[config.mk]
export PLATFORM = ihp-sg13g2
export DESIGN_NAME = imem_loader
export DESIGN_NICKNAME = d
export VERILOG_FILES = /design/src/rtl/imem_loader_pkg.sv /design/src/rtl/imem_loader_word_assembler.sv /design/src/rtl/imem_loader.sv
export SDC_FILE = /design/constraint.sdc
export NUM_CORES = 1
export LEC_CHECK = 0
export ABC_CLOCK_PERIOD_IN_PS = 1400
export BUFFER_PORTS_ARGS = -buffer_cell sg13g2_buf_2
export CELL_PAD_IN_SITES_DETAIL_PLACEMENT = 1
export CELL_PAD_IN_SITES_GLOBAL_PLACEMENT = 2
export CORE_MARGIN = 20
export CORE_UTILIZATION = 34
export DETAILED_ROUTE_END_ITERATION = 10
export GPL_TIMING_DRIVEN = 0
export PLACE_DENSITY = 0.79
export SYNTH_ARGS = -nofsm -noshare
export SYNTH_HDL_FRONTEND = slang
export SYNTH_SLANG_ARGS = --single-unit
[constraint.sdc]
create_clock -name CLK -period 1.4 [get_ports CLK]
set_input_delay 0.07 -clock CLK [delete_from_list [all_inputs] [get_ports CLK]]
set_output_delay 0.07 -clock CLK [all_outputs]
set_load 0.01 [all_outputs]
[src/rtl/imem_loader_pkg.sv]
// Shared constants for the instruction-memory loader: FSM encoding and the
// default memory geometry also used by the instruction memory itself.
package imem_loader_pkg;

    localparam int DEFAULT_DEPTH  = 257;
    localparam int DEFAULT_ADDR_W = 9;

    localparam logic [1:0] ST_IDLE  = 2'd0;
    localparam logic [1:0] ST_RECV  = 2'd1;
    localparam logic [1:0] ST_WRITE = 2'd2;
    localparam logic [1:0] ST_DONE  = 2'd3;

endpackage

[src/rtl/imem_loader_word_assembler.sv]
// Collects four stream bytes into one little-endian 32-bit word; the first
// byte ends up in bits [7:0].
module word_assembler
    import imem_loader_pkg::*;
(
    input  logic        clk,
    input  logic        reset,
    input  logic        clear,
    input  logic        byte_en,
    input  logic [7:0]  byte_in,
    output logic        word_complete,
    output logic [31:0] word
);

    logic [1:0]  byte_cnt;
    logic [31:0] shreg;

    // Each new byte enters at the top and older bytes move down, so after
    // four shifts byte 0 sits in the LSB lane.
    assign word          = {byte_in, shreg[31:8]};
    assign word_complete = byte_en && (byte_cnt == 2'd3);

    always_ff @(posedge clk) begin
        if (reset) begin
            byte_cnt <= 2'd0;
            shreg    <= 32'd0;
        end else if (clear) begin
            byte_cnt <= 2'd0;
            shreg    <= 32'd0;
        end else if (byte_en) begin
            byte_cnt <= byte_cnt + 2'd1;
            shreg    <= word;
        end
    end

endmodule

[src/rtl/imem_loader.sv]
// Streams bytes into the instruction memory word by word from index 0 and
// keeps the core held in reset until the whole program is written.
module imem_loader
    import imem_loader_pkg::*;
#(
    parameter int DEPTH  = DEFAULT_DEPTH,
    parameter int ADDR_W = DEFAULT_ADDR_W
) (
    input  logic              CLK,
    input  logic              RESET,
    input  logic              START,
    input  logic [ADDR_W-1:0] LOAD_LEN,
    input  logic [7:0]        BYTE_IN,
    input  logic              BYTE_VALID,
    output logic              BYTE_READY,
    output logic              WE,
    output logic [ADDR_W-1:0] WADDR,
    output logic [31:0]       WDATA,
    output logic              CPU_HOLD,
    output logic              LOAD_DONE,
    output logic              LEN_ERR,
    output logic [1:0]        DBG_STATE
);

    // One bit wider than the index so DEPTH = 2^ADDR_W still compares correctly.
    localparam logic [ADDR_W:0] DEPTH_C = (ADDR_W+1)'(DEPTH);

    logic [1:0]        state;
    logic [ADDR_W-1:0] idx;
    logic [ADDR_W-1:0] last_idx;
    logic [ADDR_W-1:0] waddr_q;
    logic [31:0]       wdata_q;
    logic              len_err_q;

    logic              start_ok;
    logic              start_bad;
    logic              byte_en;
    logic              is_last;
    logic              asm_clear;
    logic              word_complete;
    logic [31:0]       asm_word;

    assign start_ok  = (state == ST_IDLE) && START && (LOAD_LEN != '0)
                       && ({1'b0, LOAD_LEN} <= DEPTH_C);
    assign start_bad = (state == ST_IDLE) && START && !start_ok;

    // Handshake: a byte transfers on every rising edge where BYTE_VALID and
    // BYTE_READY are both high; BYTE_READY depends only on state, never on VALID.
    assign byte_en   = (state == ST_RECV) && BYTE_VALID;
    assign is_last   = (idx == last_idx);
    assign asm_clear = start_ok || ((state == ST_WRITE) && !is_last);

    word_assembler u_word_assembler (
        .clk           (CLK),
        .reset         (RESET),
        .clear         (asm_clear),
        .byte_en       (byte_en),
        .byte_in       (BYTE_IN),
        .word_complete (word_complete),
        .word          (asm_word)
    );

    always_ff @(posedge CLK) begin
        if (RESET) begin
            state     <= ST_IDLE;
            idx       <= '0;
            last_idx  <= '0;
            waddr_q   <= '0;
            wdata_q   <= 32'd0;
            len_err_q <= 1'b0;
        end else begin
            len_err_q <= start_bad;
            case (state)
                ST_IDLE: begin
                    if (start_ok) begin
                        last_idx <= LOAD_LEN - ADDR_W'(1);
                        idx      <= '0;
                        state    <= ST_RECV;
                    end
                end
                ST_RECV: begin
                    // Write port registers are loaded only here so they hold
                    // steady through the next word's byte collection.
                    if (word_complete) begin
                        waddr_q <= idx;
                        wdata_q <= asm_word;
                        state   <= ST_WRITE;
                    end
                end
                ST_WRITE: begin
                    if (is_last) begin
                        state <= ST_DONE;
                    end else begin
                        idx   <= idx + ADDR_W'(1);
                        state <= ST_RECV;
                    end
                end
                ST_DONE: state <= ST_IDLE;
                default: state <= ST_IDLE;
            endcase
        end
    end

    assign BYTE_READY = (state == ST_RECV);
    assign WE         = (state == ST_WRITE);
    assign CPU_HOLD   = (state == ST_RECV) || (state == ST_WRITE);
    assign LOAD_DONE  = (state == ST_DONE);
    assign LEN_ERR    = len_err_q;
    assign WADDR      = waddr_q;
    assign WDATA      = wdata_q;
    assign DBG_STATE  = state;

endmodule

; After elaboration in Yosys (flattened, before gate mapping)
; Index checks and enable logic that the tools add are counted.
[totals]
reg_bits = 96
in_bits = 21
wordCells = 46
out_inout_bits = 48
[classes]
muxes = 7
reduce_logical = 19
n_lt_le_gt_ge = 1
eq_ne = 8
add_sub_neg = 3
[op_table]
columns = op, n
row1 = 9-bit two-way mux, 2
row2 = 9-bit case mux with 2 select lines, 1
row3 = 9-bit by 1-bit adder with 9-bit output (second input constant), 1
row4 = 9-bit equality test, 1
row5 = 9-bit less-or-equal comparator (second input constant), 1
row6 = 9-bit nonzero test, 1
row7 = 9-bit by 1-bit subtractor with 9-bit output (second input constant), 1
row8 = 2-bit case mux with 4 select lines, 1
row9 = 1-bit logical AND, 7
row10 = 2-bit equality test (second input constant), 3
row11 = 2-bit two-way mux, 3
row12 = 2-bit AND reduction, 3
row13 = 2-bit != test (second input constant), 2
row14 = 3-bit AND reduction, 1
row15 = 2-bit by 1-bit adder with 2-bit output (second input constant), 1
row16 = 2-bit by 1-bit equality test with 1-bit output (second input constant), 1
row17 = 1-bit zero test, 2
row18 = 2-bit zero test, 1
row19 = 1-bit logical OR, 2
row20 = 2-bit by 1-bit != test with 1-bit output (second input constant), 1
row21 = 2-bit nonzero test, 1
row22 = 2-bit OR reduction, 1

; Longest topological paths before layout
; Gate-level depths: netlist (run 1).
[depth]
ltp_word = 6
mapped_depth = 10

; Cells and area by module
; Synthesis (run 1) repeated with hierarchy kept, for this count alone.
[unflattened]
hier_cells = 462
area_unflattened_um2 = 7898.0
[by_module_without_submodules]
columns = mod, area_each_um2, cells_each, seq_area_each_um2, n_inst
row1 = imem_loader, 5562.9, 339, 3037.3, 1
row2 = word_assembler, 2335.1, 123, 1273.7, 1

; Worst setup path after synthesis (run 1)
; No wires, ideal clock.
[synth_timing]
path_type = register to register
from = register state[1] (netlist: DBG_STATE[1])
to = register u_word_assembler.shreg[10]
t_arrival_ps = 1242
path_stages_with_launch = 11
setup_time_ps = 121
required_ps = 1279
synth_period_minus_slack_ps = 1362
n_path_buf = 4
slack_ps = 38
path_cell_list = dfrbpq_1 -> buf_2 -> nand2b_1 -> inv_1 -> nand4_1 -> nand2b_1 -> buf_2 -> o21ai_1 -> buf_4 -> buf_16 -> a21oi_2
[synth_rtl]
columns = item, line_no
row1 = "start, declared", imem_loader.sv:28  ; logic [1:0] state;
row2 = "start signal, assigned", imem_loader.sv:65  ; state <= ST_IDLE;
row3 = "start signal, assigned", imem_loader.sv:78  ; state <= ST_RECV;
row4 = "start signal, assigned", imem_loader.sv:87  ; state <= ST_WRITE;
row5 = 2-bit equality test, --
row6 = net WE, imem_loader.sv:16  ; output logic WE,
row7 = 1-bit logical AND, imem_loader.sv:51  ; assign asm_clear = start_ok || ((state == ST_WRITE) && !is_last);
row8 = 1-bit logical OR, imem_loader.sv:51
row9 = 2-bit OR reduction (no source line), --
row10 = "end signal, assigned", imem_loader_word_assembler.sv:32  ; shreg <= word;
row11 = "end, declared", imem_loader_word_assembler.sv:16  ; logic [31:0] shreg;
; The timed path passes the listed nets, and every way through them passes these cells.
; A chain may end at the register's enable or synchronous reset.

; Worst setup path in the final report (run 1)
[layout_timing]
from = register idx[0]
to = register idx[8]
[layout_between]
elab_chain_cells = 3
[layout_rtl]
columns = item, line_no
row1 = "start, declared", imem_loader.sv:29  ; logic [ADDR_W-1:0] idx;
row2 = "start signal, assigned", imem_loader.sv:94  ; idx <= idx + ADDR_W'(1);
row3 = 9-bit by 1-bit adder with 9-bit output / 9-bit equality test (equally long branches), "imem_loader.sv:94, imem_loader.sv:50"
row4 = 9-bit two-way mux / 2-bit != test (equally long branches), --
row5 = 9-bit case mux with 2 select lines / 3-bit AND reduction (equally long branches), --
; Parallel ways exist; a longest one is shown, timed or not. The select of a mux whose other input is x is not followed.

==> impl.org, run 1 <==
** Worst setup path
- The startpoint identified for the worst register-to-register timing path is idx[0].
- For this design, the slowest cell found on the critical path is sg13g2_dfrbpq_2.
- For this run, the slowest stage of the critical path takes 200 ps.
- Together, buffers and inverters on the worst path number 2.
- Worst EP required :: 1580 ps
- Maximum net fanout on the critical path :: 7
- STA classifies the critical path startpoint as a flip-flop.
- Walking the worst path, the cells encountered are buf_2, and4_1, buf_1, nand4_1, or2_1, and2_1, nor3_1, o21ai_1.
- The cell family contributing the most delay on the critical path is simple AND/OR/NAND/NOR gates.
- The worst setup path is of the reg2reg kind.
- STA classifies the critical path endpoint as a flip-flop.
- Startpoint of the worst setup timing path :: idx[0]
- Data arrives at the worst endpoint at 1540 ps.

** Clock tree
- Htree depth :: 4
- Clock latency on the worst-skew pair, taken at its later pin, is 300 ps.
- Number of clock sinks :: 88
- In this run the deepest clock path goes through 2 buffers.
- Number of clock buffers inserted by TritonCTS :: 17
- TritonCTS clock tree :: done
- Cell at the root of the clock tree :: sg13g2_buf_8
- Clock-pin slew on the worst setup and hold paths :: 30 ps

** Synthesis
- The biggest area contributor in the post-synthesis netlist is sg13g2_dfrbpq_1.
- The netlist uses 29 different library cells.
- Fraction of the yosys area taken by sequential cells :: 56.26%
- Post-Synthesis Cells :: 460
- Summing every instance area after synthesis gives 7662 um^2.
- A synthesized cell averages 16.66 um^2.
- Area share of the largest cell type after synthesis :: 56.26%
- For this run, the number of Yosys warnings is 1.
- In the post-synthesis netlist, the biggest area contributors are sg13g2_dfrbpq_1 56%, sg13g2_nand2_1 14%, sg13g2_a21oi_1 6.7%.
- Flip-flop and latch count after synthesis :: 88

** Drt
- Dividing the detail-routed wire length by the instance count gives 26.12 um.
- Highest signal layer in the routed design :: Metal4
- Via count :: 3657
- Detailed-routing iteration count for the pre-antenna-repair pass :: 4
- Initial DRC count :: 96
- The count of nets left with antenna violations once routing finished came out at 0.
- Using the TritonRoute via totals, the vias-per-cell ratio works out to 5.165.
- Detailed routing placed a total of 61 um of wire on Metal4.
- DRT Wirelength :: 18500 um
- Wire length on Metal2 :: 10260 um
- For this run, design rule violations remaining after detail routing come to 0.
- Detailed routing placed a total of 8170 um of wire on Metal3.

** STA
- The clock arrives with 6.070 ps of skew.
- Setup repair after global routing could not meet its margin everywhere.
- Hold timing on the final database bottoms out at a slack of 66.86 ps.
- For the pin with the worst max-slew slack, the measured transition is 293.0 ps.
- Rel. slew slack :: 88.32%
- Final hold violation count :: 0
- The number of max-fanout violations in the final report was 1.
- Dividing the final minimum period by the clock period gives 97.55%.
- F_max :: 732.2 MHz
- Final-report setup violation count :: 0
- The count of pins over their slew limit is 0.
- Final min period :: 1366 ps

** Layout
- Most frequent cells in the layout :: 143 x sg13g2_nand2_1, 88 x sg13g2_tiehi, 78 x sg13g2_dfrbpq_1
- Area added between synthesis and finish :: 40.09%
- 0 antenna diodes ended up in the layout.
- Most common cell after layout, fill and taps aside :: sg13g2_nand2_1
- Proportion of layout cells with a drive suffix above 1 :: 23.73%
- Final net count :: 723
- After routing the design area is 10730 um^2.

** Status
- The run finished, with violations left.
- The final reports fail on max-fanout violations.

** Pwr
- In this run, the clock network consumes 40.4% of the power.
- In this run the power spent charging and discharging nets is 0.001012 W.
- Highest ir drop seen on vdd :: 9621 uV
- Of the total power, combinational logic draws 5.0%.
- Sequential cells burn 54.5% of the power.
- Net switching is 16.01% of the power.
- Power per cell area :: 589.0 nW/um^2
- Summed over all cells, the static leakage comes to 706.1 nW.
- Internal cell power :: 0.005309 W

** Floorplanning
- In this run the standard cell core region covers 22080 um^2.
- Effective utilization at floorplan :: 34.71%
- For this floorplan the total number of well-tap instances is 0.
- Die W :: 190.1 um
- The die is 190.1 um tall.
- Row Count :: 39
- Number of primary I/O pins :: 69
- The floorplan step defined a die boundary enclosing 36150 um^2.

** Hold path
- The min-delay analysis places its worst path in the category in2reg.
- In this run the most critical hold path is launched from LOAD_LEN[4].

** Placement
- Post-DP HPWL :: 13780 um
- Post-Place Cell Area :: 9088 um^2
- Buffers placed on the I/O ports in this run total 66.
- Final weighted congestion in routability-driven placement :: 0.5136

** Global routing
- Antenna violations before repair :: 0
- Maximum number of pins on one net before global-route repair :: 17
- Total GRT Usage :: 7.108%
- Gr ovfl total :: 0
- The first global-routing pass estimated 29030 um of wire.
- The number of global-route vias before repair came to 4106.

** Flow run
- Maximum capacitance violations :: 0
## sequential cells by signal, summed over array words and instances, names as in the netlist
| register | count |
|---|---|
| LEN_ERR | 1 |
| idx | 9 |
| last_idx | 9 |
| u_word_assembler.byte_cnt | 2 |
| u_word_assembler.shreg | 24 |
| DBG_STATE | 2 |
| WADDR | 9 |
| WDATA | 32 |
## metrics by stage
step                cells  total power (W)  setup slack (ps)  setup TNS, ps  util (%)
global route          708         0.006489            -29.25         -320.3     48.62
global placement      613         0.003695            -427.8         -22020     40.28
CTS                   708         0.006349            -40.50         -695.0     48.32
detailed placement    640         0.003717             -1157         -55080     41.17
floorplan             547         0.003623             37.56              0         -
finish                708         0.006322             34.23              0     48.62
## power groups by stage
stage / Sequential, W / Clock (W) / Combinational [W]
after CTS: 0.00345 / 0.00259 / 0.000309
after floorplan: 0.00347 / 0 / 0.000149
after global placement: 0.00348 / 0 / 0.000218
after detailed placement: 0.00348 / 0 / 0.000239
after global routing: 0.00345 / 0.00269 / 0.000353
final: 0.00345 / 0.00256 / 0.000318
## worst reg2reg max path, stage by stage (launching register included)
cell	delay, ps
sg13g2_dfrbpq_2	200
sg13g2_buf_2	130
sg13g2_and4_1	150
sg13g2_buf_1	140
sg13g2_nand4_1	180
sg13g2_or2_1	160
sg13g2_and2_1	90
sg13g2_nor3_1	130
sg13g2_o21ai_1	80
## cell families after synthesis
family / after synthesis / share of synthesized area [%]
simple gates: 224 / 23.63
compound gates: 93 / 12.31
flops: 88 / 56.26
buf+inv: 38 / 4.665
xor+xnor: 16 / 3.031
other cells: 1 / 0.09472
## synth_stat cells
cell / n
sg13g2_and4_1: 1
sg13g2_nor4_1: 3
sg13g2_and2_1: 8
sg13g2_xor2_1: 9
sg13g2_nor2b_2: 1
sg13g2_tiehi: 1
sg13g2_or3_1: 7
sg13g2_or2_1: 1
sg13g2_nand4_1: 4
sg13g2_nor2_1: 14
sg13g2_a21oi_2: 18
sg13g2_or4_1: 2
sg13g2_a22oi_1: 1
sg13g2_buf_2: 3
sg13g2_a21oi_1: 57
sg13g2_buf_4: 2
sg13g2_o21ai_1: 17
sg13g2_nor2_2: 2
sg13g2_dfrbpq_1: 88
sg13g2_buf_16: 2
sg13g2_nor2b_1: 7
sg13g2_and3_1: 3
sg13g2_nand3_1: 8
sg13g2_buf_1: 23
sg13g2_nand2b_1: 4
sg13g2_inv_1: 8
sg13g2_nand2_1: 148
sg13g2_xnor2_1: 7
sg13g2_nor3_1: 11
## metal layers
layer	up-vias	track usage, %
Metal1	1991	-
Metal2	1647	18.13
Metal3	19	11.12
Metal4	0	0
Metal5	-	0
## area by class of cell
type | count | area (um^2)
fillers | 1546 | 11340
flip-flops and latches | 88 | 4329
multi-input cells | 333 | 3065
repair buffers | 140 | 1497
clock buffers | 17 | 749.3
tie cells | 88 | 638.7
plain buffers | 26 | 362.9
inverters | 8 | 48.99
clock inverters | 8 | 43.55
## path summary, 6_finish.rpt
path / cells past startpoint / slack (ps) / end
worst max-delay path: 8 / 30 / idx[8]
worst min-delay path: 5 / 70 / last_idx[4]
worst max register to register: 8 / 30 / idx[8]
worst min register to register: 2 / 290 / WDATA[6]
## repair_timing
| item | CTS | global route |
|---|---|---|
| endpoints found under the setup margin | 79 | 75 |
| setup buffers | 37 | 7 |
| resized for setup | 70 | 25 |
| pin swaps | 7 | 6 |
| endpoints found under the hold margin | 18 | 0 |
| hold buffers | 10 | 0 |
(Power assumes the default switching activity.)
==> inputs of run 2 (changes only) <==
--- a/config.mk
+++ b/config.mk
@@ -5,15 +5,16 @@
 export SDC_FILE = /design/constraint.sdc
 export NUM_CORES = 1
 export LEC_CHECK = 0
+export ABC_AREA = 1
 export ABC_CLOCK_PERIOD_IN_PS = 1400
 export BUFFER_PORTS_ARGS = -buffer_cell sg13g2_buf_2
 export CELL_PAD_IN_SITES_DETAIL_PLACEMENT = 1
 export CELL_PAD_IN_SITES_GLOBAL_PLACEMENT = 2
 export CORE_MARGIN = 20
-export CORE_UTILIZATION = 34
+export CORE_UTILIZATION = 33
 export DETAILED_ROUTE_END_ITERATION = 10
 export GPL_TIMING_DRIVEN = 0
-export PLACE_DENSITY = 0.79
+export PLACE_DENSITY = 0.78
 export SYNTH_ARGS = -nofsm -noshare
 export SYNTH_HDL_FRONTEND = slang
 export SYNTH_SLANG_ARGS = --single-unit
==> run 2 against run 1 <==
Utilization decreased by 2.6 points; clock power about the same; largest power group unchanged; largest cell class unchanged; area after synthesis down 1.2%; the flow still finishes with violations (max-fanout violations); flip-flop and latch count unchanged; critical path type unchanged.
==> impl.org, run 2 <==
** STA
- Final-report setup violation count :: 0
- Setup repair after global routing could not meet its margin everywhere.
- For the finished layout, the period the worst path requires is 1317 ps.
- PnR worst setup slack :: 83.41 ps
- The hold violation total from the final report was 0.
- Part of the cycle the worst path needs :: 94.04%
- The number of max-fanout violations in the final report was 1.
- The count of pins over their slew limit is 0.
- Static timing analysis puts the maximum clock frequency at 759.5 MHz.
- Transition at the pin with the smallest max-transition slack :: 254.4 ps
- Clock tree skew after final layout :: 12.36 ps
- Measured against its own limit, the worst slew margin works out to 89.85%.

** Worst setup path
- At the worst endpoint, the required time is 1570 ps.
- Ordered list of cells on the worst path :: inv_4, nor2_2, nand2_2, buf_4, nor2b_2, nand2_1, buf_4, inv_4, buf_4, buf_8, o21ai_1, a21oi_1
- Slowest cell on crit path :: sg13g2_dfrbpq_2
- Worst Setup End Kind :: flip-flop
- Along the worst path, the maximum fanout reaches 8.
- Critical path class :: reg2reg
- Arrival time worst endpoint :: 1490 ps
- The cell that appears most often on the critical path is sg13g2_buf_4.
- The largest single stage delay on the critical path is 220 ps.
- Sort of element at the start of the critical path :: flip-flop

** Floorplanning
- Die area :: 36660 um^2
- Die W :: 191.5 um
- The initial utilization of the core area, before any placement, comes to 33.96%.
- Row Count :: 39
- Tap cell instance count :: 0
- In this run the count of I/O pins placed on the die edge is 69.
- Die outline height :: 191.5 um
- The core region is 22290 um^2.

** Global routing
- Number of global-route vias before repair :: 3946
- Total GRT Usage :: 6.761%
- Gr ovfl total :: 0
- Antenna violations before repair :: 0
- The first global-routing pass estimated 27620 um of wire.
- Entering global routing, the biggest net connects 17 pins.

** Placement
- During placement, the flow inserted port buffers numbering 68.
- Post-Place Cell Area :: 8985 um^2
- Final weighted congestion in routability-driven placement :: 0.5144
- Summed over all nets, the half-perimeter wirelength after detailed placement is 14110 um.
- Place WS :: -343.5 ps

** Pwr
- Pwr Total :: 0.007403 W
- For this design the ratio of total power to cell area is 721.4 nW/um^2.
- In this run the static leakage power is 743.5 nW.
- Highest ir drop seen on vdd :: 26400 uV

** Layout
- Fin area :: 10260 um^2
- The post-route netlist has 22.79% of its cells at a drive strength greater than 1.
- From synthesis to final layout, the design area changed by 35.57%.
- Final net count :: 717
- The library cell used most frequently in the layout, excluding fill and tap cells, is sg13g2_tiehi.
- Flip-flop count of the largest register, all copies and words added :: 32
- The repair_antennas step left the layout with diodes totalling 0.
- The top cell types in the final layout, fill and taps aside, are 88 x sg13g2_tiehi, 82 x sg13g2_dfrbpq_1, 80 x sg13g2_a21oi_1.

** Status
- Outcome :: complete, but fails checks
- The checks that failed: max-fanout violations.

** Drt
- The routed design uses 193 um of Metal4 wire.
- Metal3 Routed Length :: 8440 um
- The routed design has 18140 um of wire.
- In the routed layout, each cell is associated on average with a via count of 5.137.
- The highest layer touched by signal routing is Metal4.
- Wire length on Metal2 :: 9506 um
- Number of routed nets with antenna violations :: 0
- Avg WL per Cell :: 25.84 um
- The detailed router finished its first iteration with 130 violations.
- Detailed routing inserted a total of 3606 vias.
- Detailed-routing iteration count for the pre-antenna-repair pass :: 4
- For this run, design rule violations remaining after detail routing come to 0.

** Synthesis
- The mapped netlist covers 7570 um^2.
- The share of the Yosys chip area taken by registers is 56.95%.
- Area share of the largest cell type after synthesis :: 56.95%
- Most frequently used cell type in the post-synthesis netlist :: sg13g2_dfrbpq_1
- By count the netlist is led by 88 x sg13g2_dfrbpq_1, 80 x sg13g2_a21oi_1, 55 x sg13g2_nand2_1.
- For this run, the number of Yosys warnings is 1.
- Top area cells in the synthesized netlist :: sg13g2_dfrbpq_1 57%, sg13g2_a21oi_1 9.6%, sg13g2_o21ai_1 6.1%
- Predominant post-synthesis flop cell :: sg13g2_dfrbpq_1
- Count of unique library cells instantiated by Yosys :: 23
- Synthesized area divided by synthesized cell count :: 15.94 um^2
- Synthesis handed over a netlist of 475 instances.
- The largest total area in the synthesized netlist belongs to sg13g2_dfrbpq_1.
- Counting flops and latches in the post-synthesis netlist gives 88.

** Clock tree
- Number of clock buffers inserted by TritonCTS :: 17
- The longest clock path from root to sink contains 2 buffers.
- Clock latency on the worst-skew pair, taken at its later pin, is 300 ps.
- Htree depth :: 4
- Number of clock sinks :: 88
- Cell at the root of the clock tree :: sg13g2_buf_8
- Clock-pin slew on the worst setup and hold paths :: 30 ps
- TritonCTS clock tree :: done

** Hold path
- The worst hold path belongs to the class in2reg.

** Flow run
- Maximum capacitance violations :: 0
-- run 2: kinds of logic after synthesis --
family,after synthesis,synth area share (%)
and+or+nand+nor,163,17.95
AOI/OAI and AO/OA,134,16.28
DFF,88,56.95
xor gates and xnor gates,9,1.726
buffers and inverters,80,6.999
other,1,0.09588
-- run 2: path summary, 6_finish.rpt --
kind                              startpoint     endpoint  slack, ps  cells past startpoint
worst max-delay path            DBG_STATE[0]    WDATA[10]         80                     12
worst min-delay path             LOAD_LEN[3]  last_idx[3]         20                      3
worst max register to register  DBG_STATE[0]    WDATA[10]         80                     12
worst min register to register     WDATA[17]    WDATA[17]        290                      2
-- run 2: repair_timing --
action | in CTS | in global routing
setup buffers | 5 | 8
hold buffers | 11 | 0
setup endpoints to repair | 73 | 61
pin swaps | 5 | 7
gates resized for setup | 23 | 29
endpoints found under the hold margin | 16 | 0
-- run 2: metrics by stage --
stage / instances / utilization, % / hold WS [ps] / setup TNS, ps
detailed placement: 653 / 40.31 / 258.5 / -15560
CTS: 694 / 45.15 / 3.077 / 0
finish: 702 / 46.04 / 20.18 / 0
global route: 702 / 46.04 / 19.31 / -4.513
floorplan: 562 / - / 122.7 / 0
global placement: 630 / 39.56 / 261.1 / -2338
-- run 2: cell type report --
cell class | count | area, um^2
Buffer | 23 | 243.1
Clock buffer | 17 | 749.3
Clock inverter | 8 | 43.55
Fill cell | 1573 | 12030
Inverter | 57 | 333.9
Multi-Input combinational cell | 306 | 2740
Sequential cell | 88 | 4322
Tie cell | 88 | 638.7
Timing Repair Buffer | 115 | 1192
-- run 2: critical path: cells and delay by family, from the launching register on --
kind / cells / cell delay, ps
compound gates: 2 / 140
buf+inv: 6 / 530
flops: 1 / 220
simple gates: 4 / 300
-- run 2: where the power goes --
group	internal [W]	switching (W)	total (W)
Sequential	0.00362	0.0000999	0.00372
Combinational	0.000454	0.000701	0.00116
Clock	0.00173	0.000799	0.00253
Total	0.00580	0.00160	0.00740
-- run 2: layer usage --
layer   global-route usage (%)  up-vias
Metal2                   16.35     1607
Metal5                       0        -
Metal1                       -     1965
Metal4                       0        0
Metal3                   11.25       34
==> inputs of run 3 (changes only) <==
--- a/config.mk
+++ b/config.mk
@@ -15,6 +15,7 @@
 export DETAILED_ROUTE_END_ITERATION = 10
 export GPL_TIMING_DRIVEN = 0
 export PLACE_DENSITY = 0.78
+export REMOVE_ABC_BUFFERS = 1
 export SYNTH_ARGS = -nofsm -noshare
 export SYNTH_HDL_FRONTEND = slang
 export SYNTH_SLANG_ARGS = --single-unit
==> run 3 against run 2 <==
The run still ends with max-fanout violations unresolved; largest cell class unchanged; maximum frequency is 0.38% lower; count of clock-buffer cells in the layout unchanged; cell count shrank 0.85%; via count is 2.7% lower; die area is the same; critical path type is now in2reg; non-clock buffer count down 6; clock power about the same; register-to-register slack gained 20 ps.
==> impl.org, run 3 (synthesis results as in run 2) <==
** Global routing
- Gr ovfl total :: 0
- The first global-routing pass estimated 24920 um of wire.
- Maximum number of pins on one net before global-route repair :: 17
- The initial antenna violation count came to 0.
- Number of global-route vias before repair :: 3720
- In the global route stage, overall resource usage came out at 6.015%.

** Clock tree
- Counting along the longest clock path gives a buffer depth of 2.
- Clock tree synthesis found a total of 88 sinks.
- Number of clock buffers inserted by TritonCTS :: 17
- At the later pin of the worst-skew pair, clock insertion delay measures 290 ps.
- TritonCTS clock tree :: done
- Clock-pin slew was measured on the worst setup and hold paths at 30 ps.
- Cell at the root of the clock tree :: sg13g2_buf_8
- The H-tree was split into 4 levels.

** Placement
- Placed Cells incl. Taps :: 647
- Detailed placement finished with a half-perimeter wire length of 12360 um.
- After detailed placement, the total cell area comes to 8898 um^2.
- IO Port Bufs :: 68
- Final weighted congestion in routability-driven placement :: 0.5252

** Drt
- Via count :: 3510
- Number of routed nets with antenna violations :: 0
- Summed over all layers, the routed wires come to 16000 um.
- The first detailed-routing pass took 4 iterations.
- Initial DRC count :: 136
- Dividing the detail-routed wire length by the instance count gives 22.98 um.
- Using the TritonRoute via totals, the vias-per-cell ratio works out to 5.043.
- Residual DRC :: 0

** STA
- Dividing the final minimum period by the clock period gives 94.40%.
- F_max :: 756.6 MHz
- At the pin with the least slew margin, the transition time is 199.1 ps.
- Headroom to the max-slew limit came out at 92.06%.
- Adding up every negative setup slack in the final design gives 0 ps.
- The hold violation total from the final report was 0.
- Clock tree skew after final layout :: 4.598 ps
- Setup violations remaining at the end of the flow were counted as 0.
- The count of pins over their slew limit was 0.
- Max-fanout violation count :: 1
- The worst path needs 1322 ps of the cycle, external delays included.
- Across all hold checks on the routed design, the worst slack comes to 20.53 ps.

** Layout
- In the layout the commonest cells are 88 x sg13g2_tiehi, 85 x sg13g2_dfrbpq_1, 80 x sg13g2_a21oi_1.
- The area growth from synthesis to layout is 34.01%.
- The register with the most flip-flops in the layout has 32 of them.
- Filler-free cell count of the finished design :: 696
- Fin area :: 10140 um^2
- 0 antenna diodes ended up in the layout.
- At the end of the flow, the number of nets in the layout was 711.
- Of the cells placed in the final design, the portion with a size suffix greater than 1 is 21.41%.
- The library cell used most frequently in the layout, excluding fill and tap cells, is sg13g2_tiehi.
- Number of filler instances in the final layout :: 1564

** Worst setup path
- The setup path with the least slack is of type in2reg.
- For the worst setup path, the data arrival time is 1490 ps.
- Source of the worst register-to-register timing path :: DBG_STATE[0]
- STA classifies the critical path endpoint as a flip-flop.
- Sort of element at the start of the critical path :: input port
- Maximum net fanout on the critical path :: 8
- Worst reg2reg path depth :: 12
- At the worst endpoint, the required time is 1570 ps.
- Flop2flop setup slack :: 100 ps
- The endpoint identified for the worst register-to-register timing path is WDATA[10].
- In this run the worst setup path begins at LOAD_LEN[0].

** Hold path
- The worst hold path passes through 3 cells.
- Worst min-delay path class :: in2reg
- The worst hold path begins at LOAD_LEN[3].
- The worst hold path terminates at last_idx[3].

** Floorplanning
- 69 I/O pins were placed.
- Die area :: 36660 um^2
- Row Count :: 39
- The core region is 22290 um^2.
- Tap cell instance count :: 0
- Die outline height :: 191.5 um
- Die W :: 191.5 um
- Once the floorplan was initialized, standard cells occupied 33.96% of the core.

** Pwr
- Per report_power, the sequential group accounts for 50.8% of the total.
- For this design the total switching power over the nets is 0.001561 W.
- Power per cell area :: 721.3 nW/um^2
- Power comes to 0.007317 W.
- Internal cell power :: 0.005755 W
- Net switching is 21.33% of the power.
- The clock network is responsible for 34.5% of the overall power.
- In this run, the combinational gates consume 14.7% of the power.
- Highest ir drop seen on vdd :: 10640 uV
- Summed over all cells, the static leakage comes to 754.0 nW.

** Status
- The run finished, with violations left.
- The checks that failed: max-fanout violations.

** Flow run
- Max-cap violations in this run came to 0.
-- run 3: metrics by stage --
step | setup slack, ps | utilization [%]
after global routing | -2.510 | 45.51
after detailed placement | -633.8 | 39.92
final | 78.35 | 45.51
after floorplan | -922.0 | -
after CTS | 23.04 | 44.85
after global placement | -1902 | 38.62
-- run 3: area by class of cell --
| class | count | area [um^2] | area share, % |
|---|---|---|---|
| inverters | 57 | 326.6 | 3.219 |
| repair buffers | 132 | 1330 | 13.11 |
| clock buffers | 17 | 749.3 | 7.387 |
| multi-input cells | 306 | 2740 | 27.01 |
| flip-flops and latches | 88 | 4316 | 42.55 |
| tie cells | 88 | 638.7 | 6.296 |
| clock inverters | 8 | 43.55 | 0.4293 |
-- run 3: how the worst max path moves through the flow --
stage          depth (start not counted)  slack (ps)                      endpoint
2_1_floorplan                          9        -920                  DBG_STATE[0]
3_3_place_gp                           8       -1900                  DBG_STATE[1]
3_5_place_dp                          13        -630                      WADDR[0]
4_1_cts                               12          20  u_word_assembler.byte_cnt[1]
5_1_grt                               10          -3    u_word_assembler.shreg[27]
6_report                              13          80    u_word_assembler.shreg[27]
-- run 3: critical path, cell delays in order --
cell and delay [ps]:
sg13g2_dlygate4sd3_1 360, sg13g2_buf_2 110, sg13g2_nor2_2 80, sg13g2_nand2_2 80, sg13g2_nor2_2 70, sg13g2_nand3_1 130, sg13g2_nand2_2 90, sg13g2_nand2_2 90
sg13g2_nand2_2 70, sg13g2_nand2_2 80, sg13g2_buf_1 110, sg13g2_buf_8 100, sg13g2_a21oi_1 60
-- run 3: power by group through the flow --
| stage | logic (W) | clock network [W] | registers, W |
|---|---|---|---|
| global placement | 0.000840 | 0 | 0.00373 |
| detailed placement | 0.000929 | 0 | 0.00374 |
| global route | 0.00121 | 0.00266 | 0.00374 |
| finish | 0.00107 | 0.00253 | 0.00372 |
| floorplan | 0.000589 | 0 | 0.00371 |
| CTS | 0.00100 | 0.00257 | 0.00372 |
-- run 3: what timing repair did --
item	4_1_cts	5_1_grt
hold endpoints to repair	22	0
pin swaps	3	1
gates resized for setup	26	16
setup buffers	3	11
hold buffers	12	0
endpoints found under the setup margin	69	54
-- run 3: layer usage --
metal / wire, um / global-route usage, % / vias to the layer above
Metal5: 0 / 0 / -
Metal4: 56 / 0 / 0
Metal3: 7170 / 9.663 / 8
Metal2: 8770 / 15.00 / 1542
Metal1: - / - / 1960
